$ cat config.mk
export PLATFORM = asap7
export DESIGN_NAME = memory_access_controller
export DESIGN_NICKNAME = d
export VERILOG_FILES = /design/src/rtl/memory_access_controller.sv
export SDC_FILE = /design/constraint.sdc
export NUM_CORES = 1
export LEC_CHECK = 0
export ABC_AREA = 1
export ABC_CLOCK_PERIOD_IN_PS = 520
export BUFFER_PORTS_ARGS = -buffer_cell BUFx2_ASAP7_75t_R
export CAP_MARGIN = 20
export CORE_ASPECT_RATIO = 1.25
export CORE_MARGIN = 3
export CORE_UTILIZATION = 40
export CORNER = WC
export CTS_BUF_LIST = BUFx8_ASAP7_75t_R
export CTS_CLUSTER_DIAMETER = 5
export DETAILED_ROUTE_END_ITERATION = 12
export PLACE_DENSITY_LB_ADDON = 0.25
export SETUP_SLACK_MARGIN = 10.0
export SLEW_MARGIN = 20
export SYNTH_ARGS = -nofsm -noshare
export SYNTH_HDL_FRONTEND = slang
export SYNTH_SLANG_ARGS = --single-unit
$ cat constraint.sdc
# times in ps, capacitances in fF
create_clock -name clk -period 520 [get_ports clk]
set_clock_uncertainty 15 [all_clocks]
set_input_delay 78 -clock clk [delete_from_list [all_inputs] [get_ports clk]]
set_output_delay 78 -clock clk [all_outputs]
set_load 5 [all_outputs]
$ cat src/rtl/memory_access_controller.sv
// Memory access controller: serialises one load/store/IO request at a time
// from the memory functional unit onto a fixed-latency data RAM or the byte
// IO ports, and broadcasts load/input results on the CDB.
// Optional statistics counters are built when MEM_CTRL_STAT_EN is defined;
// otherwise the stat_* ports are tied to zero.

package fcpu_pkg;
   localparam int unsigned DATA_W   = 32;
   localparam int unsigned INSTR_W  = 5;
   localparam int unsigned RSV_ID_W = 4;
   localparam int unsigned CDB_W    = RSV_ID_W + DATA_W;

   localparam logic [INSTR_W-1:0] I_NOP    = 5'h00;
   localparam logic [INSTR_W-1:0] I_ADD    = 5'h01;
   localparam logic [INSTR_W-1:0] I_LOAD   = 5'h08;
   localparam logic [INSTR_W-1:0] I_LOADB  = 5'h09;
   localparam logic [INSTR_W-1:0] I_LOADR  = 5'h0A;
   localparam logic [INSTR_W-1:0] I_STORE  = 5'h0C;
   localparam logic [INSTR_W-1:0] I_STOREB = 5'h0D;
   localparam logic [INSTR_W-1:0] I_STORER = 5'h0E;
   localparam logic [INSTR_W-1:0] I_INPUT  = 5'h10;
   localparam logic [INSTR_W-1:0] I_OUTPUT = 5'h11;
endpackage

module memory_access_controller
   import fcpu_pkg::*;
#(
   parameter int unsigned MEM_LATENCY = 2,
   parameter int unsigned ADDR_W      = 16
) (
   input  logic                clk,
   input  logic                nrst,
   input  logic                i_valid,
   output logic                i_ready,
   input  logic [INSTR_W-1:0]  i_opcode,
   input  logic [RSV_ID_W-1:0] i_rsv_id,
   input  logic [DATA_W-1:0]   i_address,
   input  logic [DATA_W-1:0]   i_data,
   output logic                mem_en,
   output logic                mem_we,
   output logic [ADDR_W-1:0]   mem_addr,
   output logic [DATA_W-1:0]   mem_wdata,
   input  logic [DATA_W-1:0]   mem_rdata,
   input  logic                io_rx_valid,
   output logic                io_rx_ready,
   input  logic [7:0]          io_rx_data,
   output logic                io_tx_valid,
   input  logic                io_tx_ready,
   output logic [7:0]          io_tx_data,
   output logic [CDB_W-1:0]    o_cdb,
   output logic                o_cdb_valid,
   input  logic                o_cdb_ready,
   output logic [31:0]         stat_loads,
   output logic [31:0]         stat_stores,
   output logic [31:0]         stat_stall
);

   typedef enum logic [2:0] {IDLE, ISSUE, WAIT, IO_IN, IO_OUT, RESP} state_e;

   localparam logic [3:0] LAT_INIT = 4'(MEM_LATENCY - 1);

   function automatic logic is_load(input logic [INSTR_W-1:0] op);
      return op inside {I_LOAD, I_LOADB, I_LOADR};
   endfunction

   function automatic logic is_store(input logic [INSTR_W-1:0] op);
      return op inside {I_STORE, I_STOREB, I_STORER};
   endfunction

   state_e              state_q, state_d;
   logic [INSTR_W-1:0]  op_q;
   logic [RSV_ID_W-1:0] rsv_q;
   logic [ADDR_W-1:0]   addr_q;
   logic [DATA_W-1:0]   wdata_q;
   logic [DATA_W-1:0]   res_q;
   logic [3:0]          lat_q;
   logic                rdy_q;
   logic                accept;

   // Upper address bits are intentionally ignored by the RAM.
   logic unused_addr_hi;
   assign unused_addr_hi = ^i_address[DATA_W-1:ADDR_W];

   assign accept = i_valid & i_ready;

   // State register.
   always_ff @(posedge clk or negedge nrst) begin
      if (!nrst) state_q <= IDLE;
      else       state_q <= state_d;
   end

   // Next-state decode.
   always_comb begin
      state_d = state_q;
      case (state_q)
         IDLE: begin
            if (accept) begin
               if (is_load(i_opcode) || is_store(i_opcode)) state_d = ISSUE;
               else if (i_opcode == I_INPUT)                state_d = IO_IN;
               else if (i_opcode == I_OUTPUT)               state_d = IO_OUT;
            end
         end
         ISSUE:  state_d = is_store(op_q) ? IDLE : WAIT;
         WAIT:   if (lat_q == 4'd0) state_d = RESP;
         IO_IN:  if (io_rx_valid)   state_d = RESP;
         IO_OUT: if (io_tx_ready)   state_d = IDLE;
         RESP:   if (o_cdb_ready)   state_d = IDLE;
         default: state_d = IDLE;
      endcase
   end

   // Outputs decoded from state and latched fields only.
   always_comb begin
      i_ready     = (state_q == IDLE) && rdy_q;
      mem_en      = (state_q == ISSUE);
      mem_we      = (state_q == ISSUE) && is_store(op_q);
      mem_addr    = (state_q == ISSUE) ? addr_q : '0;
      mem_wdata   = ((state_q == ISSUE) && is_store(op_q)) ? wdata_q : '0;
      io_rx_ready = (state_q == IO_IN);
      io_tx_valid = (state_q == IO_OUT);
      io_tx_data  = (state_q == IO_OUT) ? wdata_q[7:0] : '0;
      o_cdb_valid = (state_q == RESP);
      o_cdb       = (state_q == RESP) ? {rsv_q, res_q} : '0;
   end

   // Request latch, latency counter and result capture.
   // rdy_q holds i_ready low while in reset and for the release cycle.
   always_ff @(posedge clk or negedge nrst) begin
      if (!nrst) begin
         op_q    <= '0;
         rsv_q   <= '0;
         addr_q  <= '0;
         wdata_q <= '0;
         res_q   <= '0;
         lat_q   <= '0;
         rdy_q   <= 1'b0;
      end else begin
         rdy_q <= 1'b1;
         if (accept) begin
            op_q    <= i_opcode;
            rsv_q   <= i_rsv_id;
            addr_q  <= i_address[ADDR_W-1:0];
            wdata_q <= i_data;
         end
         if (state_q == ISSUE) lat_q <= LAT_INIT;
         if (state_q == WAIT) begin
            if (lat_q == 4'd0) res_q <= mem_rdata;
            else               lat_q <= lat_q - 4'd1;
         end
         if ((state_q == IO_IN) && io_rx_valid)
            res_q <= {{(DATA_W-8){1'b0}}, io_rx_data};
      end
   end

`ifdef MEM_CTRL_STAT_EN
   logic [31:0] loads_q, stores_q, stall_q;

   // Statistics: accepted reads, accepted writes, back-pressured cycles.
   always_ff @(posedge clk or negedge nrst) begin
      if (!nrst) begin
         loads_q  <= '0;
         stores_q <= '0;
         stall_q  <= '0;
      end else begin
         if (accept && (is_load(i_opcode) || (i_opcode == I_INPUT)))
            loads_q <= loads_q + 32'd1;
         if (accept && (is_store(i_opcode) || (i_opcode == I_OUTPUT)))
            stores_q <= stores_q + 32'd1;
         if (i_valid && !i_ready)
            stall_q <= stall_q + 32'd1;
      end
   end

   assign stat_loads  = loads_q;
   assign stat_stores = stores_q;
   assign stat_stall  = stall_q;
`else
   assign stat_loads  = '0;
   assign stat_stores = '0;
   assign stat_stall  = '0;
`endif

endmodule
==> flow_summary.json, run 1 <==
{
  "status": "complete, no violations",
  "yosysSeqAreaShare": 0.450,
  "drt_wl_total_um": 2530,
  "mappedNetlistArea_um2": 81.8,
  "fin_area_um2": 114,
  "end_kind": "output port",
  "hp-start": "mem_rdata[28]",
  "cts_max_level": 3,
  "synth_cells": 627,
  "tightest_slew_ps": 192,
  "hold_class": "in -> reg",
  "crit_top_cell": "BUFx3",
  "die_y_um": 22.0,
  "p_switching_uw": 294,
  "syn_avg_cell_area_um2": 0.130,
  "p_sw_frac": 0.385,
  "path_class": "reg -> out",
  "clk_path_buf_depth": 2,
  "drtPass1Iterations": 4,
  "placed_cell_area_um2": 99.7,
  "drtIter0Drc": 105,
  "fillers": 1133,
  "start_util": 0.410,
  "fmax_mhz": 1960,
  "min_to": "res_q[28]$_DFFE_PN0P_",
  "cts_sinks": 97,
  "gp_congestion": 0.558,
  "die_w_um": 18.8,
  "power_frac_seq": 0.474,
  "comb_power_share": 0.366,
  "whs_ps": 7.39,
  "first_global_vias": 5685,
  "path_delay_family": "buffers and inverters",
  "grt_usage": 0.0713,
  "worst-r2r-setup-slack_ps": 44,
  "rsz0062_at_grt": "true",
  "dieArea_um2": 413,
  "synth_comb_area_leader": "simple AND/OR/NAND/NOR gates",
  "ys_warn_count": 1,
  "crit-reg2reg-capture": "res_q[0]$_DFFE_PN0P_",
  "post-route-drc-count": 0,
  "num_vias": 5835,
  "synth_compound_area_frac": 0.150,
  "synth_xor_area_frac": 0,
  "drt-wirelength-per-cell_um": 2.38,
  "post-route-min-period_ps": 510,
  "timing.final.ws_setup_ps": 9.90,
  "final_nets": 1061,
  "path_cells": "BUFx3, BUFx6f, INVx3, AND3x4, INVx8, BUFx12f, NOR2x2, BUFx3",
  "power_uw": 764,
  "whs_path_depth": 3,
  "core_area_um2": 200,
  "p_leak_uw": 1.57,
  "portBuffers": 200,
  "synth.distinct_cells": 29,
  "root_buffer": "BUFx8",
  "rr_worst_depth": 9,
  "drt.antenna.violating_nets": 0,
  "synthSimpleGateAreaFrac": 0.227,
  "ir_drop_mv": 1.94,
  "synthAdderAreaFrac": 0,
  "rows": 58,
  "setup_viol_count_final": 0,
  "clock_latency_ps": 80,
  "numCtsBuffers": 9,
  "hpwl_um": 2050,
  "n_antenna_cell": 0,
  "areaGrowthSynthToFinish_pct": 38.9,
  "clk_pin_slew_ps": 29,
  "required_ps": 427,
  "pre_cts_ws_ps": 11.4,
  "max-cap-violations": 0,
  "relSlewSlack": 0.399,
  "crit_slowest_cell": "DFFASRHQNx1",
  "cts_tree": "built",
  "synth-seq-cells": 97,
  "cpPeakStageDelay_ps": 97,
  "cp_data_arrival_time_ps": 417,
  "slew_viol_final": 0,
  "grt_max_degree": 47,
  "crit_path_start_kind": "flip-flop",
  "period_share": 0.981,
  "overflow": 0,
  "intPower_uw": 469,
  "final_cell_mix": "BUFx2, TIEHIx1, DFFASRHQNx1",
  "final_common_cell": "BUFx2",
  "r2r_start": "state_q[0]$_DFFE_PN0P_",
  "clkPwrFrac": 0.159,
  "hold_viol": 0,
  "cp_num_buf_inv": 6,
  "ios": 313,
  "drive_gt1_frac": 0.385,
  "p_per_area_nw_per_um2": 6730,
  "grt_pass1_wl_um": 3530,
  "worstPathMaxFanout": 8,
  "post_drt_via_cell_ratio": 5.49
}
## worst reg2reg max path, stage delays in order, from the launching register on
cell,delay (ps)
DFFASRHQNx1,97
BUFx3,39
BUFx6f,28
BUFx2,33
NAND2x2,29
NOR2x1,33
NAND2x2,29
BUFx5,84
OA21x2,65
OAI21x1,17
## repair_timing
| action | in CTS | in global routing |
|---|---|---|
| pin swaps | 4 | 3 |
| setup buffers | 9 | 3 |
| endpoints found under the setup margin | 93 | 84 |
| gates cloned | 9 | 0 |
| resized for setup | 166 | 123 |
| hold buffers | 0 | 0 |
## synthesized netlist by cell type
cell / n / area share
BUFx2: 105 / 0.094
OR3x1: 1 / 0.0011
NAND2x1: 23 / 0.025
AND3x1: 6 / 0.0064
TIELOx1: 1 / 0.00053
BUFx12f: 1 / 0.0032
NAND3x1: 3 / 0.0059
AO21x1: 50 / 0.053
OAI22x1: 25 / 0.045
OA21x2: 10 / 0.012
NOR2x1: 119 / 0.13
INVx2: 2 / 0.0014
BUFx3: 9 / 0.0096
AND2x4: 1 / 0.0018
NAND2x2: 3 / 0.0053
TIEHIx1: 1 / 0.00053
OAI21x1: 13 / 0.019
AOI21x1: 5 / 0.0071
INVx3: 1 / 0.00089
AO21x2: 10 / 0.012
NAND3x2: 1 / 0.0036
NOR3x1: 1 / 0.0020
DFFASRHQNx1: 97 / 0.45
NOR2x2: 2 / 0.0036
INVx1: 82 / 0.044
OA211x2: 1 / 0.0014
BUFx4f: 1 / 0.0014
BUFx6f: 10 / 0.018
AND2x2: 43 / 0.046
## per-stage QoR
step           TNS, ps  std cells  utilization
3_3_place_gp         0       1026        0.500
6_report             0       1063        0.569
3_5_place_dp         0       1026        0.500
4_1_cts              0       1060        0.543
2_1_floorplan        0        819            -
5_1_grt          -41.8       1063        0.569
## worst max path at each step
stage          depth (start not counted)                   start            end
2_1_floorplan                          6  state_q[2]$_DFFE_PN0P_      o_cdb[10]
3_3_place_gp                           5  state_q[0]$_DFFE_PN0P_         mem_en
3_5_place_dp                           5  state_q[0]$_DFFE_PN0P_         mem_en
4_1_cts                                7  state_q[1]$_DFFE_PN0P_  mem_wdata[11]
5_1_grt                                7  state_q[0]$_DFFE_PN0P_   mem_wdata[6]
6_report                               8  state_q[0]$_DFFE_PN0P_      o_cdb[17]
## state kept, by name, summed over array words and instances, names as in the netlist
| register | cells |
|---|---|
| rdy_q | 1 |
| state_q | 3 |
| res_q | 32 |
| op_q | 5 |
| wdata_q | 32 |
| addr_q | 16 |
| lat_q | 4 |
| rsv_q | 4 |
## kinds of logic after synthesis
family | count (synthesis)
flops | 97
other cells | 2
buf+inv | 211
compound gates | 114
simple gates | 203
## layout make-up
cell class              instances  area [um2]  area share
clock buffers                  10        1.75      0.0154
clock inverters                 6        1.01     0.00885
inverters                      85        3.89      0.0343
multi-input cells             317        34.1       0.300
flip-flops and latches         97        36.8       0.324
well taps                     116        3.38      0.0298
tie cells                     194        8.49      0.0747
repair buffers                238        24.2       0.213
## per-layer routing
layer	routed length [um]	vias up	track usage
M3	971	426	0.117
M6	0	0	0
M7	0	-	0
M2	784	3003	0.123
M1	-	2257	-
M5	269	0	0.0477
M4	505	149	0.0715
## power by group through the flow
stage / Combinational (uW) / Sequential (uW) / Clock (uW)
global placement: 258 / 356 / 0
finish: 280 / 362 / 122
global route: 297 / 369 / 129
floorplan: 235 / 351 / 0
detailed placement: 260 / 357 / 0
CTS: 272 / 353 / 124
(Power assumes the default switching activity.)
==> inputs of run 2 (changes only) <==
--- a/constraint.sdc
+++ b/constraint.sdc
@@ -5,2 +5,2 @@
 set_output_delay 78 -clock clk [all_outputs]
-set_load 5 [all_outputs]
+set_load 0.5 [all_outputs]
==> run 2 against run 1 <==
Compared with the run above:
- clock power fell by 4%
- utilization fell by 3.4 points
- setup slack improved by 9.8 ps
- largest cell class unchanged
- combinational power fell by 14%
- sequential cell count did not move
- sequential power fell by 2%
- global-route usage fell by 0.18 points
- critical path type unchanged
- design area fell by 5.9%
- power fell by 6.9%
- first-iteration DRC count fell by 15%
- critical endpoint is now mem_wdata[15]
==> flow_summary.json, run 2 (synthesis results as in run 1) <==
{
  "final_nets": 1055,
  "top_regs": "res_q: 32 flops, wdata_q: 32 flops, addr_q: 16 flops",
  "drt.antenna.violating_nets": 0,
  "post-route-min-period_ps": 500,
  "intPower_uw": 460,
  "fmax_mhz": 2000,
  "grt_pass1_wl_um": 3460,
  "cp_data_arrival_time_ps": 407,
  "drtIter0Drc": 89,
  "final_common_cell": "BUFx2",
  "hpwl_um": 2050,
  "cpPeakStageDelay_ps": 101,
  "path_cells": "INVx2, NOR2x2, NAND2x2, NOR3x2, BUFx6f, AND2x2, BUFx2",
  "slew_viol_final": 0,
  "path_delay_family": "simple AND/OR/NAND/NOR gates",
  "multi_input_area_um2": 32.3,
  "hold_viol": 0,
  "holdBufCountCts": 0,
  "core_area_um2": 200,
  "end_kind": "output port",
  "dieArea_um2": 413,
  "clk_pin_slew_ps": 28,
  "first_global_vias": 5497,
  "clkPwrFrac": 0.164,
  "drive_gt1_frac": 0.346,
  "die_y_um": 22.0,
  "clock_latency_ps": 80,
  "fin_area_um2": 107,
  "crit_slowest_cell": "DFFASRHQNx1",
  "p_sw_frac": 0.352,
  "cts_max_level": 3,
  "comb_power_share": 0.339,
  "final_core_util": 0.536,
  "start_util": 0.410,
  "rows": 58,
  "final-seq-area_um2": 36.8,
  "setup_viol_count_final": 0,
  "period_share": 0.962,
  "gp_congestion": 0.554,
  "status": "complete, no violations",
  "hold_class": "in -> reg",
  "drt-wirelength-per-cell_um": 2.35,
  "overflow": 0,
  "placed_cell_area_um2": 100,
  "ir_drop_mv": 1.88,
  "p_leak_uw": 1.29,
  "numCtsBuffers": 9,
  "fillers": 1126,
  "n_antenna_cell": 0,
  "path_class": "reg -> out",
  "worst-r2r-setup-slack_ps": 38,
  "dp_cells": 1029,
  "root_buffer": "BUFx8",
  "post-route-drc-count": 0,
  "crit_path_start_kind": "flip-flop",
  "die_w_um": 18.8,
  "p_per_area_nw_per_um2": 6650,
  "worstPathMaxFanout": 8,
  "ios": 313,
  "relSlewSlack": 0.460,
  "p_switching_uw": 250,
  "cts_sinks": 97,
  "post_drt_via_cell_ratio": 5.48,
  "grt_usage": 0.0695,
  "areaGrowthSynthToFinish_pct": 30.7,
  "portBuffers": 200,
  "clk_path_buf_depth": 2,
  "cp_num_buf_inv": 3,
  "drt_wl_total_um": 2480,
  "required_ps": 427,
  "drtPass1Iterations": 4,
  "num_vias": 5789,
  "cts_tree": "built",
  "stdcell_count": 1057,
  "rsz0062_at_grt": "true",
  "final_cell_mix": "BUFx2, NOR2x1, TIEHIx1",
  "max-cap-violations": 0,
  "power_frac_seq": 0.497,
  "grt_max_degree": 45,
  "tightest_slew_ps": 173
}
run 2: changes by cell type in the layout (fill, tap and decap cells not counted), moves of 2 or more:
| cell | previous run | this run |
|---|---|---|
| BUFx2 | 143 | 188 |
| BUFx6f | 72 | 30 |
| NOR2x1 | 87 | 118 |
| NOR2x2 | 34 | 3 |
| BUFx12f | 7 | 2 |
| BUFx3 | 13 | 8 |
| INVx4 | 1 | 4 |
| AND2x2 | 25 | 23 |
| AND2x4 | 19 | 21 |
| BUFx4f | 0 | 2 |
| CKINVDCx5p33 | 2 | 0 |
run 2: metal layers:
metal	vias up	GRT usage	routed length, um
M5	0	0.0453	244
M6	0	0	0
M1	2245	-	-
M3	421	0.113	956
M2	2958	0.121	750
M4	165	0.0721	528
M7	-	0	0
run 2: per-stage QoR:
step	setup TNS, ps	worst slack [ps]	hold slack [ps]	total power, uW
finish	0	19.7	7.39	712
global route	-12.0	-2.16	1.90	743
CTS	0	4.95	4.14	709
detailed placement	0	24.0	69.5	587
global placement	0	29.0	68.8	584
floorplan	0	61.7	34.8	554
run 2: area by class of cell:
cell class / count / area share
Clock inverter: 7 / 0.00818
Tie cell: 194 / 0.0793
Sequential cell: 97 / 0.344
Timing Repair Buffer: 232 / 0.185
Inverter: 85 / 0.0354
Clock buffer: 9 / 0.0147
Multi-Input combinational cell: 317 / 0.302
Tap cell: 116 / 0.0316
run 2: final timing paths:
kind                            depth (start not counted)                     end              startpoint
worst max-delay path                                    7           mem_wdata[15]  state_q[1]$_DFFE_PN0P_
worst min-delay path                                    3   res_q[23]$_DFFE_PN0P_           mem_rdata[23]
worst max register to register                          9   res_q[24]$_DFFE_PN0P_  state_q[2]$_DFFE_PN0P_
worst min register to register                          1    res_q[1]$_DFFE_PN0P_    res_q[1]$_DFFE_PN0P_
max in group asynchronous                               2  wdata_q[9]$_DFFE_PN0P_                    nrst
min in group asynchronous                               1   res_q[23]$_DFFE_PN0P_                    nrst
run 2: power groups by stage:
stage | combinational, uW | sequential, uW | clock, uW
after detailed placement | 230 | 357 | 0
after global routing | 259 | 359 | 125
after CTS | 236 | 354 | 120
final | 242 | 353 | 117
after global placement | 228 | 356 | 0
after floorplan | 203 | 351 | 0
run 2: what timing repair did:
action                     in CTS  in global routing
setup buffers                   7                  2
gates cloned                    2                  1
setup endpoints to repair      87                117
pin swaps                       1                 15
gates resized for setup        18                 72
run 2: worst reg2reg max path, stage by stage, from the launching register on:
cell and delay (ps):
DFFASRHQNx1 122, INVx3 26, BUFx2 36, NOR2x2 23
NAND2x2 33, NOR2x1 34, NAND2x2 31, NAND2x2 41
BUFx12f 51, OAI22x1 35
==> inputs of run 3 (changes only) <==
- PLACE_DENSITY: not set -> 0.78
- PLACE_DENSITY_LB_ADDON: 0.25 -> not set
==> run 3 against run 2 <==
Compared with the run above:
- global-route usage about the same
- count of clock-buffer cells in the layout unchanged
- die area unchanged
- non-clock buffer count down 1
- utilization down 0.28 points
- sequential power about the same
- maximum frequency down 1.4%
- routed wire length up 0.36%
- sequential cell count unchanged
- combinational power about the same
- sequential share of layout area up 0.18 points
- register-to-register slack about the same
- critical path type unchanged
- largest cell class unchanged
==> flow_summary.json, run 3 (synthesis results as in run 1) <==
{
  "drt_wl_total_um": 2490,
  "ios": 313,
  "hold_viol": 0,
  "numCtsBuffers": 9,
  "slew_viol_final": 0,
  "wl_m2_um": 761,
  "max-cap-violations": 0,
  "clk_pin_slew_ps": 26,
  "post-route-drc-count": 0,
  "dp_cells": 1028,
  "post_drt_via_cell_ratio": 5.58,
  "worstPathMaxFanout": 8,
  "rsz0062_at_grt": "true",
  "required_ps": 427,
  "final_cell_mix": "BUFx2, NOR2x1, TIEHIx1",
  "die_w_um": 18.8,
  "pre_cts_ws_ps": 37.2,
  "status": "complete, no violations",
  "period_share": 0.976,
  "path_class": "reg -> out",
  "end_kind": "output port",
  "drt.antenna.violating_nets": 0,
  "crit_path_start_kind": "flip-flop",
  "num_vias": 5885,
  "cts_sinks": 97,
  "relSlewSlack": 0.480,
  "timing.final.ws_setup_ps": 12.6,
  "setup_viol_count_final": 0,
  "crit_slowest_cell": "DFFASRHQNx1",
  "grt_pass1_wl_um": 3490,
  "ir_drop_mv": 1.68,
  "final_common_cell": "BUFx2",
  "n_antenna_cell": 0,
  "dr_wl_m4_um": 536,
  "cpPeakStageDelay_ps": 101,
  "hpwl_um": 2050,
  "crit_top_cell": "BUFx6f",
  "path_cells": "INVx2, NOR2x2, NAND2x2, NOR3x2, BUFx6f, AND2x4, BUFx6f",
  "portBuffers": 200,
  "post-route-min-period_ps": 507,
  "die_y_um": 22.0,
  "drt-wirelength-per-cell_um": 2.36,
  "core_area_um2": 200,
  "first_global_vias": 5582,
  "overflow": 0,
  "clock_latency_ps": 78,
  "tightest_slew_ps": 167,
  "areaGrowthSynthToFinish_pct": 30.1,
  "start_util": 0.410,
  "stdcell_count": 1054,
  "rows": 58,
  "grt_usage": 0.0700,
  "root_buffer": "BUFx8",
  "clk_path_buf_depth": 2,
  "grt_max_degree": 39,
  "cts_max_level": 3,
  "fmax_mhz": 1970,
  "drtIter0Drc": 104,
  "final_nets": 1054,
  "hold_class": "in -> reg",
  "dieArea_um2": 413,
  "p_per_area_nw_per_um2": 6580,
  "drtPass1Iterations": 4,
  "drive_gt1_frac": 0.343,
  "routed-wl-m3_um": 928,
  "cp_data_arrival_time_ps": 414,
  "p_leak_uw": 1.28,
  "cts_tree": "built",
  "gp_congestion": 0.540,
  "top_regs": "res_q: 32 flops, wdata_q: 32 flops, addr_q: 16 flops"
}
[run 3: cell count changes in the layout (fill, tap and decap cells not counted), sizes merged]
cell	delta
BUF	-1
CKINVDC	-1
INV	-1
[run 3: final cells by class]
class,count,area [um2]
fillers,1105,93.2
flip-flops and latches,97,36.8
multi-input cells,317,32.4
repair buffers,231,19.7
tie cells,194,8.49
inverters,85,3.79
well taps,116,3.38
clock buffers,9,1.57
clock inverters,5,0.306
[run 3: repair_timing]
item / CTS / global route
resized for setup: 41 / 43
cloned: 4 / 0
setup endpoints to repair: 87 / 77
setup buffers: 4 / 3
pin swaps: 7 / 11
hold buffers: 1 / 0
hold endpoints to repair: 25 / 0
[run 3: per-stage QoR]
stage          hold slack (ps)  setup TNS [ps]  utilization  area (um2)  power (uW)
6_report                  10.0               0        0.533         106         700
5_1_grt                   5.72            -272        0.533         106         730
4_1_cts                   6.09               0        0.522         104         699
3_5_place_dp              70.1               0        0.501         100         587
3_3_place_gp              68.7               0        0.501         100         582
2_1_floorplan             34.8               0            -        90.2         554
[run 3: path summary, 6_finish.rpt]
check / cells after the start / to / from / slack [ps]
hold / removal: 3 / res_q[10]$_DFFE_PN0P_ / mem_rdata[10] / 10
max in group asynchronous: 3 / addr_q[15]$_DFFE_PN0P_ / nrst / 322
setup / recovery: 7 / mem_wdata[24] / state_q[1]$_DFFE_PN0P_ / 13
min in group asynchronous: 2 / res_q[10]$_DFFE_PN0P_ / nrst / 21
setup reg to reg: 8 / wdata_q[22]$_DFFE_PN0P_ / state_q[2]$_DFFE_PN0P_ / 39
hold reg to reg: 1 / res_q[7]$_DFFE_PN0P_ / res_q[7]$_DFFE_PN0P_ / 69
[run 3: power by group]
group          switching (uW)  total, uW  leakage (uW)  internal [uW]
registers                66.1        353         0.227            286
logic                     121        243          1.02            121
clock network            56.1        105        0.0336           48.4
total                     243        700          1.28            456
[run 3: critical path, delay by kind of cell (launching register included)]
family                 cells  cell delay, ps
buffers and inverters      3             101
DFF                        1             101
and+or+nand+nor            4             132
[run 3: metal layers]
metal | track usage | vias to the layer above | part of all wire
M1 | - | 2241 | -
M2 | 0.126 | 3020 | 0.31
M3 | 0.113 | 471 | 0.37
M4 | 0.0719 | 151 | 0.22
M5 | 0.0432 | 2 | 0.10
M6 | 0 | 0 | 0
M7 | 0 | - | 0
